--- src/rtl/adc_emulator_pkg.sv ---
// Shared types and command constants for the quad-lane SAR ADC emulator and its adc_manager peer.
package adc_emulator_pkg;

  typedef enum logic [1:0] {
    One  = 2'b00,
    Two  = 2'b01,
    Four = 2'b10
  } lane_mode_t;

  typedef enum logic {
    Conversion = 1'b0,
    RegAccess  = 1'b1
  } dev_mode_t;

  localparam logic [14:0] REG_MODE_ADDR    = 15'h0020;
  localparam logic [14:0] REG_EXIT_ADDR    = 15'h0014;
  localparam logic [2:0]  REG_ENTER_PREFIX = 3'b101;

  // Map a raw lane field to a mode the instantiated lane count can carry; 2'b11 reads as One.
  function automatic lane_mode_t clamp_lane(input logic [1:0] md, input int num_sdo);
    lane_mode_t m;
    case (md)
      2'b01:   m = Two;
      2'b10:   m = Four;
      default: m = One;
    endcase
    if (m == Four && num_sdo < 4) begin
      if (num_sdo >= 2) m = Two;
      else              m = One;
    end
    if (m == Two && num_sdo < 2) m = One;
    return m;
  endfunction

endpackage

--- src/rtl/sync_edge.sv ---
// 2-FF synchroniser plus one registered stage giving single-cycle rise/fall pulses.
// Level out is 2 cycles after the input edge; pulses follow in the same cycle as the level change.
module sync_edge #(
  parameter logic RST_VAL = 1'b0
) (
  input  logic clk_i,
  input  logic rst_ni,
  input  logic d_i,
  output logic lvl_o,
  output logic rise_o,
  output logic fall_o
);

  logic [2:0] sr_q;
  logic [2:0] sr_d;

  assign sr_d = {sr_q[1:0], d_i};

  always_ff @(posedge clk_i or negedge rst_ni) begin
    if (!rst_ni) sr_q <= {3{RST_VAL}};
    else         sr_q <= sr_d;
  end

  assign lvl_o  = sr_q[1];
  assign rise_o = sr_q[1] & ~sr_q[2];
  assign fall_o = ~sr_q[1] & sr_q[2];

endmodule

--- src/rtl/adc_emulator.sv ---
// SPI responder emulating the quad-lane SAR ADC: cnv/busy conversion, lane-configurable readout, register commands.
// All SPI/cnv inputs oversampled in aclk; s_axis_tready pulses once per conversion only when a sample is offered.
module adc_emulator
  import adc_emulator_pkg::*;
#(
  parameter int          DATA_WIDTH   = 32,
  parameter int          NUM_SDO      = 4,
  parameter int          CNV_CYCLES   = 14,
  parameter logic [31:0] TEST_PATTERN = 32'h8BADF00D
) (
  input  logic                  aclk,
  input  logic                  aresetn,
  input  logic                  cnv,
  output logic                  busy,
  input  logic                  spi_clk,
  input  logic                  spi_csn,
  input  logic                  spi_resetn,
  input  logic                  spi_sdi,
  output logic [NUM_SDO-1:0]    spi_sdo,
  input  logic [DATA_WIDTH-1:0] s_axis_tdata,
  input  logic                  s_axis_tvalid,
  output logic                  s_axis_tready,
  output logic [31:0]           status
);

  localparam int CW = $clog2(CNV_CYCLES + 1);
  localparam int BW = $clog2(DATA_WIDTH + 5);

  logic cnv_lvl, cnv_rise, cnv_fall;
  logic sck_lvl, sck_rise, sck_fall;
  logic csn_lvl, csn_rise, csn_fall;
  logic rstn_lvl, rstn_rise, rstn_fall;
  logic sdi_lvl, sdi_rise, sdi_fall;

  sync_edge #(.RST_VAL(1'b0)) u_sync_cnv (.clk_i(aclk), .rst_ni(aresetn), .d_i(cnv),
    .lvl_o(cnv_lvl), .rise_o(cnv_rise), .fall_o(cnv_fall));
  sync_edge #(.RST_VAL(1'b0)) u_sync_sck (.clk_i(aclk), .rst_ni(aresetn), .d_i(spi_clk),
    .lvl_o(sck_lvl), .rise_o(sck_rise), .fall_o(sck_fall));
  sync_edge #(.RST_VAL(1'b1)) u_sync_csn (.clk_i(aclk), .rst_ni(aresetn), .d_i(spi_csn),
    .lvl_o(csn_lvl), .rise_o(csn_rise), .fall_o(csn_fall));
  sync_edge #(.RST_VAL(1'b1)) u_sync_rst (.clk_i(aclk), .rst_ni(aresetn), .d_i(spi_resetn),
    .lvl_o(rstn_lvl), .rise_o(rstn_rise), .fall_o(rstn_fall));
  sync_edge #(.RST_VAL(1'b0)) u_sync_sdi (.clk_i(aclk), .rst_ni(aresetn), .d_i(spi_sdi),
    .lvl_o(sdi_lvl), .rise_o(sdi_rise), .fall_o(sdi_fall));

  logic unused_sync;
  assign unused_sync = ^{cnv_lvl, cnv_fall, sck_lvl, sck_fall, rstn_rise, rstn_fall, sdi_rise, sdi_fall};

  logic                  busy_q, busy_d;
  logic [CW-1:0]         cnt_q, cnt_d;
  logic                  taken_q, taken_d;
  logic [DATA_WIDTH-1:0] hold_q, hold_d;
  logic [15:0]           overrun_q, overrun_d;
  logic                  rdy_q, rdy_d;
  dev_mode_t             mode_q, mode_d;
  lane_mode_t            lane_q, lane_d;
  logic [DATA_WIDTH-1:0] shift_q, shift_d;
  logic                  reading_q, reading_d;
  logic [BW-1:0]         bits_q, bits_d;
  logic [23:0]           cmd_q, cmd_d;
  logic                  tready;
  logic                  conv_done;
  logic [2:0]            lanes_n;
  logic [3:0]            sdo_all;

  assign lanes_n = (lane_q == Four) ? 3'd4 : ((lane_q == Two) ? 3'd2 : 3'd1);

  always_comb begin
    busy_d    = busy_q;
    cnt_d     = cnt_q;
    taken_d   = taken_q;
    hold_d    = hold_q;
    overrun_d = overrun_q;
    rdy_d     = rdy_q;
    mode_d    = mode_q;
    lane_d    = lane_q;
    shift_d   = shift_q;
    reading_d = reading_q;
    bits_d    = bits_q;
    cmd_d     = cmd_q;
    tready    = 1'b0;
    conv_done = 1'b0;

    // The sample is captured once, in the first busy cycle, so a read started alongside cnv sees the old value.
    if (busy_q) begin
      if (!taken_q) begin
        taken_d = 1'b1;
        if (s_axis_tvalid) begin
          tready = 1'b1;
          hold_d = s_axis_tdata;
        end else begin
          hold_d = DATA_WIDTH'(TEST_PATTERN);
        end
      end
      cnt_d = cnt_q - CW'(1);
      if (cnt_q == CW'(1)) begin
        busy_d    = 1'b0;
        conv_done = 1'b1;
      end
    end

    if (cnv_rise) begin
      if (busy_q) begin
        if (overrun_q != 16'hFFFF) overrun_d = overrun_q + 16'd1;
      end else begin
        busy_d  = 1'b1;
        cnt_d   = CW'(CNV_CYCLES);
        taken_d = 1'b0;
      end
    end

    if (csn_fall) begin
      cmd_d = '0;
      if (mode_q == Conversion && rdy_q) begin
        shift_d   = hold_q;
        reading_d = 1'b1;
        bits_d    = BW'(lanes_n);
      end else begin
        shift_d   = '0;
        reading_d = 1'b0;
      end
    end else if (csn_rise) begin
      if (reading_q) rdy_d = 1'b0;
      reading_d = 1'b0;
      shift_d   = '0;
      if (cmd_q[23:21] == REG_ENTER_PREFIX) begin
        mode_d = RegAccess;
      end else if (mode_q == RegAccess && cmd_q[23:8] == {1'b0, REG_MODE_ADDR}) begin
        lane_d = clamp_lane(cmd_q[7:6], NUM_SDO);
      end else if (mode_q == RegAccess && cmd_q[23:8] == {1'b0, REG_EXIT_ADDR} && cmd_q[0]) begin
        mode_d = Conversion;
      end
    end else if (sck_rise && !csn_lvl) begin
      cmd_d   = {cmd_q[22:0], sdi_lvl};
      shift_d = shift_q << lanes_n;
      if (reading_q) begin
        bits_d = bits_q + BW'(lanes_n);
        if (bits_d >= BW'(DATA_WIDTH)) begin
          reading_d = 1'b0;
          rdy_d     = 1'b0;
        end
      end
    end

    if (conv_done) rdy_d = 1'b1;

    // Master-driven device reset: everything but the overrun history returns to power-on state.
    if (!rstn_lvl) begin
      busy_d    = 1'b0;
      cnt_d     = '0;
      taken_d   = 1'b0;
      hold_d    = '0;
      overrun_d = overrun_q;
      rdy_d     = 1'b0;
      mode_d    = Conversion;
      lane_d    = One;
      shift_d   = '0;
      reading_d = 1'b0;
      bits_d    = '0;
      cmd_d     = '0;
      tready    = 1'b0;
    end
  end

  always_ff @(posedge aclk or negedge aresetn) begin
    if (!aresetn) begin
      busy_q    <= 1'b0;
      cnt_q     <= '0;
      taken_q   <= 1'b0;
      hold_q    <= '0;
      overrun_q <= '0;
      rdy_q     <= 1'b0;
      mode_q    <= Conversion;
      lane_q    <= One;
      shift_q   <= '0;
      reading_q <= 1'b0;
      bits_q    <= '0;
      cmd_q     <= '0;
    end else begin
      busy_q    <= busy_d;
      cnt_q     <= cnt_d;
      taken_q   <= taken_d;
      hold_q    <= hold_d;
      overrun_q <= overrun_d;
      rdy_q     <= rdy_d;
      mode_q    <= mode_d;
      lane_q    <= lane_d;
      shift_q   <= shift_d;
      reading_q <= reading_d;
      bits_q    <= bits_d;
      cmd_q     <= cmd_d;
    end
  end

  always_comb begin
    sdo_all = '0;
    if (mode_q == Conversion) begin
      case (lane_q)
        One:     sdo_all[0]   = shift_q[DATA_WIDTH-1];
        Two:     sdo_all[1:0] = shift_q[DATA_WIDTH-1 -: 2];
        Four:    sdo_all      = shift_q[DATA_WIDTH-1 -: 4];
        default: sdo_all      = '0;
      endcase
    end
  end

  assign spi_sdo       = sdo_all[NUM_SDO-1:0];
  assign busy          = busy_q;
  assign s_axis_tready = tready;
  assign status        = {overrun_q, 11'b0, lane_q, (mode_q == RegAccess), rdy_q, busy_q};

endmodule

--- config.mk ---
export PLATFORM = asap7
export DESIGN_NAME = adc_emulator
export DESIGN_NICKNAME = d
export VERILOG_FILES = /design/src/rtl/adc_emulator_pkg.sv /design/src/rtl/sync_edge.sv /design/src/rtl/adc_emulator.sv
export SDC_FILE = /design/constraint.sdc
export NUM_CORES = 1
export LEC_CHECK = 0
export BUFFER_PORTS_ARGS = -buffer_cell BUFx2_ASAP7_75t_R
export CORE_MARGIN = 1
export CORE_UTILIZATION = 50
export CORNER = BC
export DETAILED_ROUTE_END_ITERATION = 8
export PLACE_DENSITY_LB_ADDON = 0.08
export SLEW_MARGIN = 20
export SYNTH_ARGS = -nofsm -noshare
export SYNTH_HDL_FRONTEND = slang
export SYNTH_SLANG_ARGS = --single-unit
--- constraint.sdc ---
# times in ps, capacitances in fF
create_clock -name aclk -period 227 [get_ports aclk]
set_input_delay 22.7 -clock aclk [delete_from_list [all_inputs] [get_ports aclk]]
set_output_delay 22.7 -clock aclk [all_outputs]
set_load 3 [all_outputs]
==> metrics.yaml, run 1 <==
critical_path_required_ps: 204
power_per_cell_area_nw_per_um2: 14380
timing.hold.ws_ps: 4.099
postSynth.topFlopCell: "DFFASRHQNx1_ASAP7_75t_R"
critical_path.max_fanout: 6
clock_tree.htree_level_count: 4
finalCriticalPeriod_ps: 232.7
placed_area_um2: 115.5
fp.dieW_um: 16.35
leakagePower_nw: 67.55
failing_checks: "negative setup slack"
clk_path_buf_depth: 2
postLayoutCoreUtil_pct: 65.78
cap_viol_max_count: 0
wire_per_inst_um: 2.162
complex_gate_fraction_of_the_synthesized_area_pct: 26.41
placed_cells_incl_taps: 946
hold_path.class: "in -> reg"
timing_hold_violations_final: 0
std_cell_rows: 52
maxClockFrequency_ghz: 4.297
outcome: "complete, but fails checks"
criticalPathCategory: "reg -> out"
tightestPinTransition_ps: 92.77
root_buffer: "BUFx4_ASAP7_75t_R"
post_synth_and_or_nand_nor_area_fraction_pct: 12.40
synth-adder-area-share_pct: 0
syn-instance-count: 657
cp_data_arrival_time_ps: 210
synth.lib_cells_used.distinct: 46
tritoncts.num_buffers: 17
ys_async_sr_fraction_pct: 100.0
fin_worst_skew_ps: 5.479
fin_crit_sh_pct: 102.5
clkTransAtPathRegs_ps: 16
dr.pass1.iters: 4
wire_length_of_the_first_global_routing_pass_um: 3740
boundaryPins: 78
ir_worst_vdd_mv: 5.775
postLayoutSetupSlackWorst_ps: -5.713
mostFrequentLayoutCells: "BUFx2_ASAP7_75t_R (170), DFFASRHQNx1_ASAP7_75t_R (134), TIEHIx1_ASAP7_75t_R (134), INVx1_ASAP7_75t_R (83), BUFx3_ASAP7_75t_R (46)"
share_of_layout_cells_above_drive_strength_1_pct: 42.66
detailed_place_hpwl_um: 1620
timing.reg2reg.worst_path_depth: 6
flow.area_growth_from_synthesis_pct: 28.31
post_layout_nonfiller_instances: 1105
synth-xor-area-share_pct: 2.703
floorplan.core_area_um2: 200.9
synth_warnings: 1
gr-total-overflow: 0
post_synth.cell_area_avg_um2: 0.1568
slew_headroom_pct: 71.01
synth.yosys.seq_area_share_pct: 49.31
grt_resource_usage_total_pct: 10.91
final_antenna_net_count: 0
worst_hold_path_cell_count: 5
final_net_count: 1028
critPathCaptureType: "output port"
timing.critical_path.depth: 6
critical_path.max_stage_delay_ps: 54
crit_family: "flip-flops"
timing.critical_path.slowest_stage_cell: "DFFASRHQNx1_ASAP7_75t_R"
floorplan.initialDensity_pct: 51.27
slew_violations: 0
floorplan.die.height_um: 16.35
die_area_um2: 267.4
tritoncts_clock_tree: "built"
largest_family_of_logic_cells_by_synthesized_area: "compound AO/OA/AOI/OAI gates"
worstSkewPairLatency_ps: 64
remaining_drc_errors: 0
setup-tns-final_ps: -9.367
post-place-ws_ps: 15.04
finalWeightedCongestion: 0.5778
grt_start_max_net_pins: 31
insertedDiodeCount: 0
critical_path_cell_by_cell: "BUFx6f, NOR2x2, AO21x1, AO22x1, AND2x2, BUFx6f"
number_of_buffer_and_inverter_instances_along_the_worst_setup_path: 2
mappedNetlistArea_um2: 103.0
detailedRoute.firstIterationViolations: 207
numPortBuffers: 66
grt_setup_unrepaired: "yes"
number_of_vias_per_cell: 7.214
post_synthesis_sequential_element_count: 134
total_power_draw_mw: 1.901
cts_sink_count: 134
via_count_of_the_first_global_routing_pass: 7481
final-setup-viol-count: 2
finalWirelength_um: 2389
layout.cell_area.non_filler_um2: 132.2
worst_setup_path_start_kind: "flip-flop"
cp_common_cell: "BUFx6f_ASAP7_75t_R"
layout_commonest_cell: "BUFx2_ASAP7_75t_R"
routed-via-count: 7971
## state kept, by name, summed over array words and instances, names as in the netlist
register	flops
bits_q	6
busy	1
cmd_q	24
cnt_q	4
hold_q	32
lane_q	2
mode_q	1
overrun_q	16
rdy_q	1
reading_q	1
shift_q	32
taken_q	1
u_sync_cnv.sr_q	3
u_sync_csn.sr_q	3
u_sync_rst.sr_q	2
u_sync_sck.sr_q	3
u_sync_sdi.sr_q	2
## timing repair
action,4_1_cts,5_1_grt
hold endpoints to repair,77,0
setup buffers,15,3
setup endpoints to repair,5,15
gates resized for setup,17,4
gates cloned,2,2
pin swaps,3,1
hold buffers,106,0
## routing by layer
layer | track usage [%] | wire length (µm) | up-vias
M7 | 0.02141 | 1 | -
M1 | - | - | 2858
M3 | 23.32 | 1258 | 620
M2 | 24.07 | 801 | 4408
M6 | 0 | 0 | 2
M5 | 2.712 | 64 | 2
M4 | 3.189 | 263 | 81
## power by group
| group | total, mW | switching [mW] | internal (mW) |
|---|---|---|---|
| logic | 0.314 | 0.170 | 0.144 |
| registers | 0.627 | 0.0345 | 0.592 |
| clock network | 0.960 | 0.423 | 0.537 |
| total | 1.90 | 0.628 | 1.27 |
## worst paths after layout
check | slack, ps | startpoint | to
max in group asynchronous | 148 | aresetn | u_sync_csn.sr_q[0]$_DFF_PN1_
hold reg to reg | 30 | u_sync_sck.sr_q[0]$_DFF_PN0_ | u_sync_sck.sr_q[1]$_DFF_PN0_
setup reg to reg | 5 | u_sync_rst.sr_q[1]$_DFF_PN1_ | shift_q[18]$_DFFE_PN0P_
hold / removal | 4 | spi_sdi | u_sync_sdi.sr_q[0]$_DFF_PN0_
min in group asynchronous | 9 | aresetn | hold_q[21]$_DFFE_PN0P_
setup / recovery | -6 | lane_q[0]$_DFFE_PN0P_ | spi_sdo[0]
## cell families after synthesis
family / count (synthesis)
AO/OA/AOI/OAI: 218
XOR/XNOR: 17
buffers and inverters: 152
flip-flops: 134
other: 2
AND/OR/NAND/NOR: 134
## area by class of cell
class	count	area [µm²]
clock buffers	20	4.010
tie cells	145	6.342
multi-input cells	371	43.43
inverters	91	4.214
repair buffers	228	18.24
fillers	1050	68.74
clock inverters	12	2.100
well taps	104	3.033
flip-flops and latches	134	50.80
## cells in the mapped netlist, types with 6 or more instances
cell,n,area [µm²]
DFFASRHQNx1_ASAP7_75t_R,134,50.80
OAI22x1_ASAP7_75t_R,31,4.520
XNOR2x2_ASAP7_75t_R,8,1.283
AND2x2_ASAP7_75t_R,16,1.400
BUFx6f_ASAP7_75t_R,7,1.021
OA22x2_ASAP7_75t_R,11,1.604
OA211x2_ASAP7_75t_R,28,3.266
BUFx3_ASAP7_75t_R,11,0.9623
AND3x1_ASAP7_75t_R,13,1.137
NAND2x1_ASAP7_75t_R,6,0.5249
BUFx2_ASAP7_75t_R,41,2.989
OAI21x1_ASAP7_75t_R,24,2.799
OR3x1_ASAP7_75t_R,31,2.712
NOR2x1_ASAP7_75t_R,7,0.6124
OA21x2_ASAP7_75t_R,27,2.756
OA222x2_ASAP7_75t_R,14,2.449
OR4x1_ASAP7_75t_R,11,1.123
INVx1_ASAP7_75t_R,85,3.718
AO222x2_ASAP7_75t_R,10,1.750
AO32x1_ASAP7_75t_R,20,2.333
AOI21x1_ASAP7_75t_R,19,2.216
OR2x2_ASAP7_75t_R,25,2.187
AO21x1_ASAP7_75t_R,27,2.362
## worst reg2reg max path, stage delays in order (launching register included)
cell                     delay (ps)
DFFASRHQNx1_ASAP7_75t_R          46
BUFx3_ASAP7_75t_R                18
BUFx6f_ASAP7_75t_R               17
AO221x1_ASAP7_75t_R              42
OR2x4_ASAP7_75t_R                38
OA211x2_ASAP7_75t_R              34
AOI21x1_ASAP7_75t_R               9
Power figures use the tool's default switching activity.
==> run 2, diff against run 1 <==
--- a/config.mk
+++ b/config.mk
@@ -6,10 +6,12 @@
 export NUM_CORES = 1
 export LEC_CHECK = 0
 export BUFFER_PORTS_ARGS = -buffer_cell BUFx2_ASAP7_75t_R
+export CORE_ASPECT_RATIO = 0.9
 export CORE_MARGIN = 1
 export CORE_UTILIZATION = 50
 export CORNER = BC
 export DETAILED_ROUTE_END_ITERATION = 8
+export MAX_ROUTING_LAYER = M5
 export PLACE_DENSITY_LB_ADDON = 0.08
 export SLEW_MARGIN = 20
 export SYNTH_ARGS = -nofsm -noshare
==> run 2 against run 1 <==
The run now ends clean. Combinational power hardly changed. Power is 1.2% lower. Count of clock-buffer cells in the layout is 2 lower. Largest cell class unchanged. Largest power group unchanged.
==> metrics.yaml, run 2 (same netlist as run 1, synthesis figures left out) <==
outcome: "completed"
cts_sink_count: 134
layout_top_registers: "hold_q x32, shift_q x32, cmd_q x24"
timing.critical_path.depth: 6
number_of_vias_per_cell: 7.158
critical_path_required_ps: 204
die_area_um2: 267.5
gr-total-overflow: 0
slew_violations: 0
dr.pass1.iters: 4
detailedRoute.firstIterationViolations: 202
cp_data_arrival_time_ps: 201
critical_path_cell_by_cell: "BUFx6f, BUFx6f, NAND2x2, OAI22x1, AND2x2, BUFx2"
boundaryPins: 78
leakagePower_nw: 66.23
routed-via-count: 7824
area_of_combinational_cells_with_multiple_inputs_um2: 43.05
cp_common_cell: "BUFx6f_ASAP7_75t_R"
mostFrequentLayoutCells: "BUFx2_ASAP7_75t_R (170), DFFASRHQNx1_ASAP7_75t_R (134), TIEHIx1_ASAP7_75t_R (134), INVx1_ASAP7_75t_R (84), BUFx3_ASAP7_75t_R (41)"
timing.critical_path.slowest_stage_cell: "DFFASRHQNx1_ASAP7_75t_R"
fin_crit_sh_pct: 98.59
critPathCaptureType: "output port"
ir_worst_vdd_mv: 6.589
final-setup-viol-count: 0
worstSkewPairLatency_ps: 64
fill_cells: 1001
std_cell_rows: 50
grt.m2_usage_pct: 25.83
share_of_layout_cells_above_drive_strength_1_pct: 42.30
clk_path_buf_depth: 2
cap_viol_max_count: 0
grt_start_max_net_pins: 46
finalWeightedCongestion: 0.6536
hold_path.class: "in -> async"
fp.dieW_um: 17.13
power_per_cell_area_nw_per_um2: 14270
critical_path.max_fanout: 9
remaining_drc_errors: 0
insertedDiodeCount: 0
postLayoutCoreUtil_pct: 64.66
floorplan.die.height_um: 15.62
critical_path.max_stage_delay_ps: 47
slew_headroom_pct: 69.35
seq_area_um2: 50.80
worst_setup_path_start_kind: "flip-flop"
wire_length_of_the_first_global_routing_pass_um: 3669
grt_resource_usage_total_pct: 13.76
detailed_place_hpwl_um: 1595
wire_per_inst_um: 2.124
number_of_buffer_and_inverter_instances_along_the_worst_setup_path: 3
via_count_of_the_first_global_routing_pass: 7185
timing.reg2reg.worst_path_depth: 6
root_buffer: "BUFx4_ASAP7_75t_R"
finalWirelength_um: 2321
crit_family: "buffers and inverters"
floorplan.initialDensity_pct: 50.65
timing_hold_violations_final: 0
clkTransAtPathRegs_ps: 13
fin_worst_skew_ps: 4.380
grt.m4_usage_pct: 2.795
layout_commonest_cell: "BUFx2_ASAP7_75t_R"
criticalPathCategory: "reg -> out"
tritoncts.num_buffers: 17
grt_setup_unrepaired: "yes"
use_m3_pct: 20.74
tightestPinTransition_ps: 98.09
final_net_count: 1020
floorplan.core_area_um2: 203.4
grt-busiest-layer: "M2"
total_power_draw_mw: 1.877
flow.area_growth_from_synthesis_pct: 27.67
clock_tree.htree_level_count: 4
finalCriticalPeriod_ps: 223.8
final_antenna_net_count: 0
maxClockFrequency_ghz: 4.468
numPortBuffers: 66
tritoncts_clock_tree: "built"
run 2: area by class of cell:
| class | instances | share of cell area [%] |
|---|---|---|
| clock buffer | 18 | 2.738 |
| clock inverter | 14 | 2.295 |
| inverter | 91 | 3.193 |
| multi-input combinational | 369 | 32.74 |
| sequential | 134 | 38.63 |
| tap | 100 | 2.217 |
| tie | 145 | 4.823 |
| timing repair buffer | 222 | 13.37 |
run 2: power by group:
| group | internal [mW] | switching, mW | total (mW) |
|---|---|---|---|
| Sequential | 0.592 | 0.0332 | 0.625 |
| Combinational | 0.142 | 0.169 | 0.311 |
| Clock | 0.499 | 0.442 | 0.940 |
| Total | 1.23 | 0.644 | 1.88 |
run 2: worst reg2reg max path, stage by stage, from the launching register on:
cell and delay, ps:
DFFASRHQNx1_ASAP7_75t_R 43, BUFx3_ASAP7_75t_R 21, INVx3_ASAP7_75t_R 14, OR3x1_ASAP7_75t_R 32
OR3x1_ASAP7_75t_R 34, BUFx6f_ASAP7_75t_R 23, OAI22x1_ASAP7_75t_R 36
run 2: path summary, 6_finish.rpt:
kind                                               from                           end  slack [ps]
max reg2reg                u_sync_csn.sr_q[1]$_DFF_PN1_          cmd_q[1]$_DFFE_PN0P_           7
min in group aclk                            spi_resetn  u_sync_rst.sr_q[0]$_DFF_PN1_           5
min reg2reg                u_sync_sck.sr_q[0]$_DFF_PN0_  u_sync_sck.sr_q[1]$_DFF_PN0_          31
max                               lane_q[0]$_DFFE_PN0P_                    spi_sdo[1]           3
min                                             aresetn         hold_q[2]$_DFFE_PN0P_           2
max in group asynchronous                       aresetn  u_sync_csn.sr_q[0]$_DFF_PN1_         188
run 2: what timing repair did:
item / in CTS / in global routing
pin swaps: 2 / 2
cloned: 1 / 0
setup endpoints to repair: 5 / 9
gates resized for setup: 15 / 4
hold buffers: 105 / 0
endpoints found under the hold margin: 58 / 0
setup buffers: 9 / 9
run 2: metrics by stage:
stage,cells,cell area (µm²),setup TNS [ps],hold WS (ps),setup slack [ps]
2_1_floorplan,800,109.3,0,-3.092,25.84
3_3_place_gp,937,114.9,0,23.78,25.20
3_5_place_dp,937,114.9,0,23.82,24.22
4_1_cts,1084,130.6,0,2.824,0.3277
5_1_grt,1093,131.5,-6.140,1.590,-3.153
6_report,1093,131.5,0,2.376,3.208
run 2: per-layer routing:
layer | wire length (µm) | up-vias
M6 | 0 | 0
M2 | 890 | 4394
M3 | 1142 | 524
M5 | 62 | 0
M1 | - | 2842
M4 | 225 | 64
M7 | 0 | -
==> run 3, diff against run 2 <==
--- a/config.mk
+++ b/config.mk
@@ -7,12 +7,13 @@
 export LEC_CHECK = 0
 export BUFFER_PORTS_ARGS = -buffer_cell BUFx2_ASAP7_75t_R
 export CORE_ASPECT_RATIO = 0.9
-export CORE_MARGIN = 1
-export CORE_UTILIZATION = 50
+export CORE_MARGIN = 1.5
+export CORE_UTILIZATION = 60
 export CORNER = BC
 export DETAILED_ROUTE_END_ITERATION = 8
 export MAX_ROUTING_LAYER = M5
 export PLACE_DENSITY_LB_ADDON = 0.08
+export RECOVER_POWER = 100
 export SLEW_MARGIN = 20
 export SYNTH_ARGS = -nofsm -noshare
 export SYNTH_HDL_FRONTEND = slang
==> run 3 against run 2 <==
Global-route usage grew 0.18 points. Clock power fell by 0.6%. Final cell count shrank 1.7%. Flip-flop and latch count unchanged. Power decreased by 0.66%. Combinational power is 2% lower. Largest cell class unchanged. Highest routed layer unchanged.
==> metrics.yaml, run 3 (same netlist as run 1, synthesis figures left out) <==
slew_headroom_pct: 53.17
fin_crit_sh_pct: 98.68
timing.critical_path.slowest_stage_cell: "DFFASRHQNx1_ASAP7_75t_R"
crit_family: "buffers and inverters"
final_antenna_net_count: 0
detailed_place_hpwl_um: 1528
critical_path.max_stage_delay_ps: 46
critical_path_cell_by_cell: "BUFx2, INVx3, BUFx3, NAND2x2, OAI22x1, AND2x2, BUFx6f"
std_cell_rows: 45
dr.pass1.iters: 4
hold_path.class: "in -> reg"
remaining_drc_errors: 0
leakagePower_nw: 63.91
criticalPathCategory: "reg -> out"
clock_tree.htree_level_count: 4
power_per_cell_area_nw_per_um2: 14480
cap_viol_max_count: 0
number_of_vias_per_cell: 7.385
floorplan.initialDensity_pct: 61.57
slew_violations: 0
wire_per_inst_um: 2.148
cts_sink_count: 134
fin_worst_skew_ps: 4.268
die_area_um2: 259.4
post_layout_nonfiller_instances: 1074
floorplan.die.height_um: 15.43
setup-tns-final_ps: 0
worstSkewPairLatency_ps: 63
grt_setup_unrepaired: "yes"
share_of_layout_cells_above_drive_strength_1_pct: 41.26
tightestPinTransition_ps: 149.9
insertedDiodeCount: 0
worst_setup_path_start_kind: "flip-flop"
number_of_buffer_and_inverter_instances_along_the_worst_setup_path: 4
timing.hold.ws_ps: 6.585
placed_cells_incl_taps: 926
ir_worst_vdd_mv: 6.633
floorplan.core_area_um2: 167.3
numPortBuffers: 66
timing_hold_violations_final: 0
via_count_of_the_first_global_routing_pass: 7171
final_net_count: 1011
finalWirelength_um: 2307
tritoncts_clock_tree: "built"
wire_length_of_the_first_global_routing_pass_um: 3646
clkTransAtPathRegs_ps: 12
critical_path.max_fanout: 2
critPathCaptureType: "output port"
boundaryPins: 78
outcome: "completed"
postLayoutCoreUtil_pct: 76.97
clk_path_buf_depth: 2
gr-total-overflow: 0
finalWeightedCongestion: 0.6783
flow.area_growth_from_synthesis_pct: 25.01
total_power_draw_mw: 1.865
critical_path_required_ps: 204
cp_data_arrival_time_ps: 201
root_buffer: "BUFx4_ASAP7_75t_R"
layout_top_registers: "hold_q x32, shift_q x32, cmd_q x24"
grt_resource_usage_total_pct: 13.94
layout_commonest_cell: "BUFx2_ASAP7_75t_R"
final-setup-viol-count: 0
finalCriticalPeriod_ps: 224.0
detailedRoute.firstIterationViolations: 262
tritoncts.num_buffers: 17
maxClockFrequency_ghz: 4.464
mostFrequentLayoutCells: "BUFx2_ASAP7_75t_R (190), DFFASRHQNx1_ASAP7_75t_R (134), TIEHIx1_ASAP7_75t_R (134), INVx1_ASAP7_75t_R (85), OR3x1_ASAP7_75t_R (32)"
grt_start_max_net_pins: 41
fp.dieW_um: 16.81
routed-via-count: 7931
run 3: cell count changes in the layout (fill, tap and decap cells not counted), sizes merged:
cell     change
XOR2         +1
BUF          -7
INV          +2
CKINVDC      -5
run 3: report_power, final:
part	internal, mW	switching [mW]
Sequential	0.593	0.0342
Combinational	0.135	0.169
Clock	0.533	0.401
Total	1.26	0.604
run 3: stage by stage:
step	cell area [µm²]	setup WS (ps)
floorplan	109.3	25.84
global placement	114.6	11.25
detailed placement	114.6	8.728
CTS	128.7	1.655
global route	128.8	-2.175
finish	128.8	2.992
run 3: metal layers:
layer | vias up | GRT usage (%) | routed length (µm)
M1 | 2824 | - | -
M2 | 4386 | 25.96 | 813
M3 | 670 | 20.83 | 1146
M4 | 51 | 3.434 | 296
M5 | 0 | 2.264 | 51
M6 | 0 | - | 0
M7 | - | - | 0
run 3: path summary, 6_finish.rpt:
check                                                   from                           end  slack, ps  cells after the start
worst max register to register  u_sync_csn.sr_q[1]$_DFF_PN1_       shift_q[18]$_DFFE_PN0P_          5                      5
max in group asynchronous                            aresetn        shift_q[4]$_DFFE_PN0P_        151                      5
min in group asynchronous                            aresetn         lane_q[1]$_DFFE_PN0P_         22                      5
worst min-delay path                                 spi_sdi  u_sync_sdi.sr_q[0]$_DFF_PN0_          7                      5
worst min register to register  u_sync_cnv.sr_q[0]$_DFF_PN0_  u_sync_cnv.sr_q[1]$_DFF_PN0_         29                      1
worst max-delay path                   lane_q[1]$_DFFE_PN0P_                    spi_sdo[1]          3                      7
run 3: layout make-up:
class                      instances  area, µm²
tap                               90      2.624
tie                              145      6.342
multi-input combinational        370      43.04
fill                             786      38.53
inverter                          91      4.170
clock buffer                      21      4.082
sequential                       134      50.80
clock inverter                    11      1.458
timing repair buffer             212      16.26
run 3: repair_timing:
item	CTS	global route
setup buffers	8	1
gates resized for setup	7	6
endpoints found under the setup margin	5	9
hold buffers	105	1
hold endpoints to repair	94	4
cloned	0	1
pin swaps	1	2
run 3: worst min-delay path: stages:
cell and delay [ps]:
BUFx2_ASAP7_75t_R 10, BUFx2_ASAP7_75t_R 12, BUFx2_ASAP7_75t_R 12, BUFx2_ASAP7_75t_R 12
BUFx2_ASAP7_75t_R 12
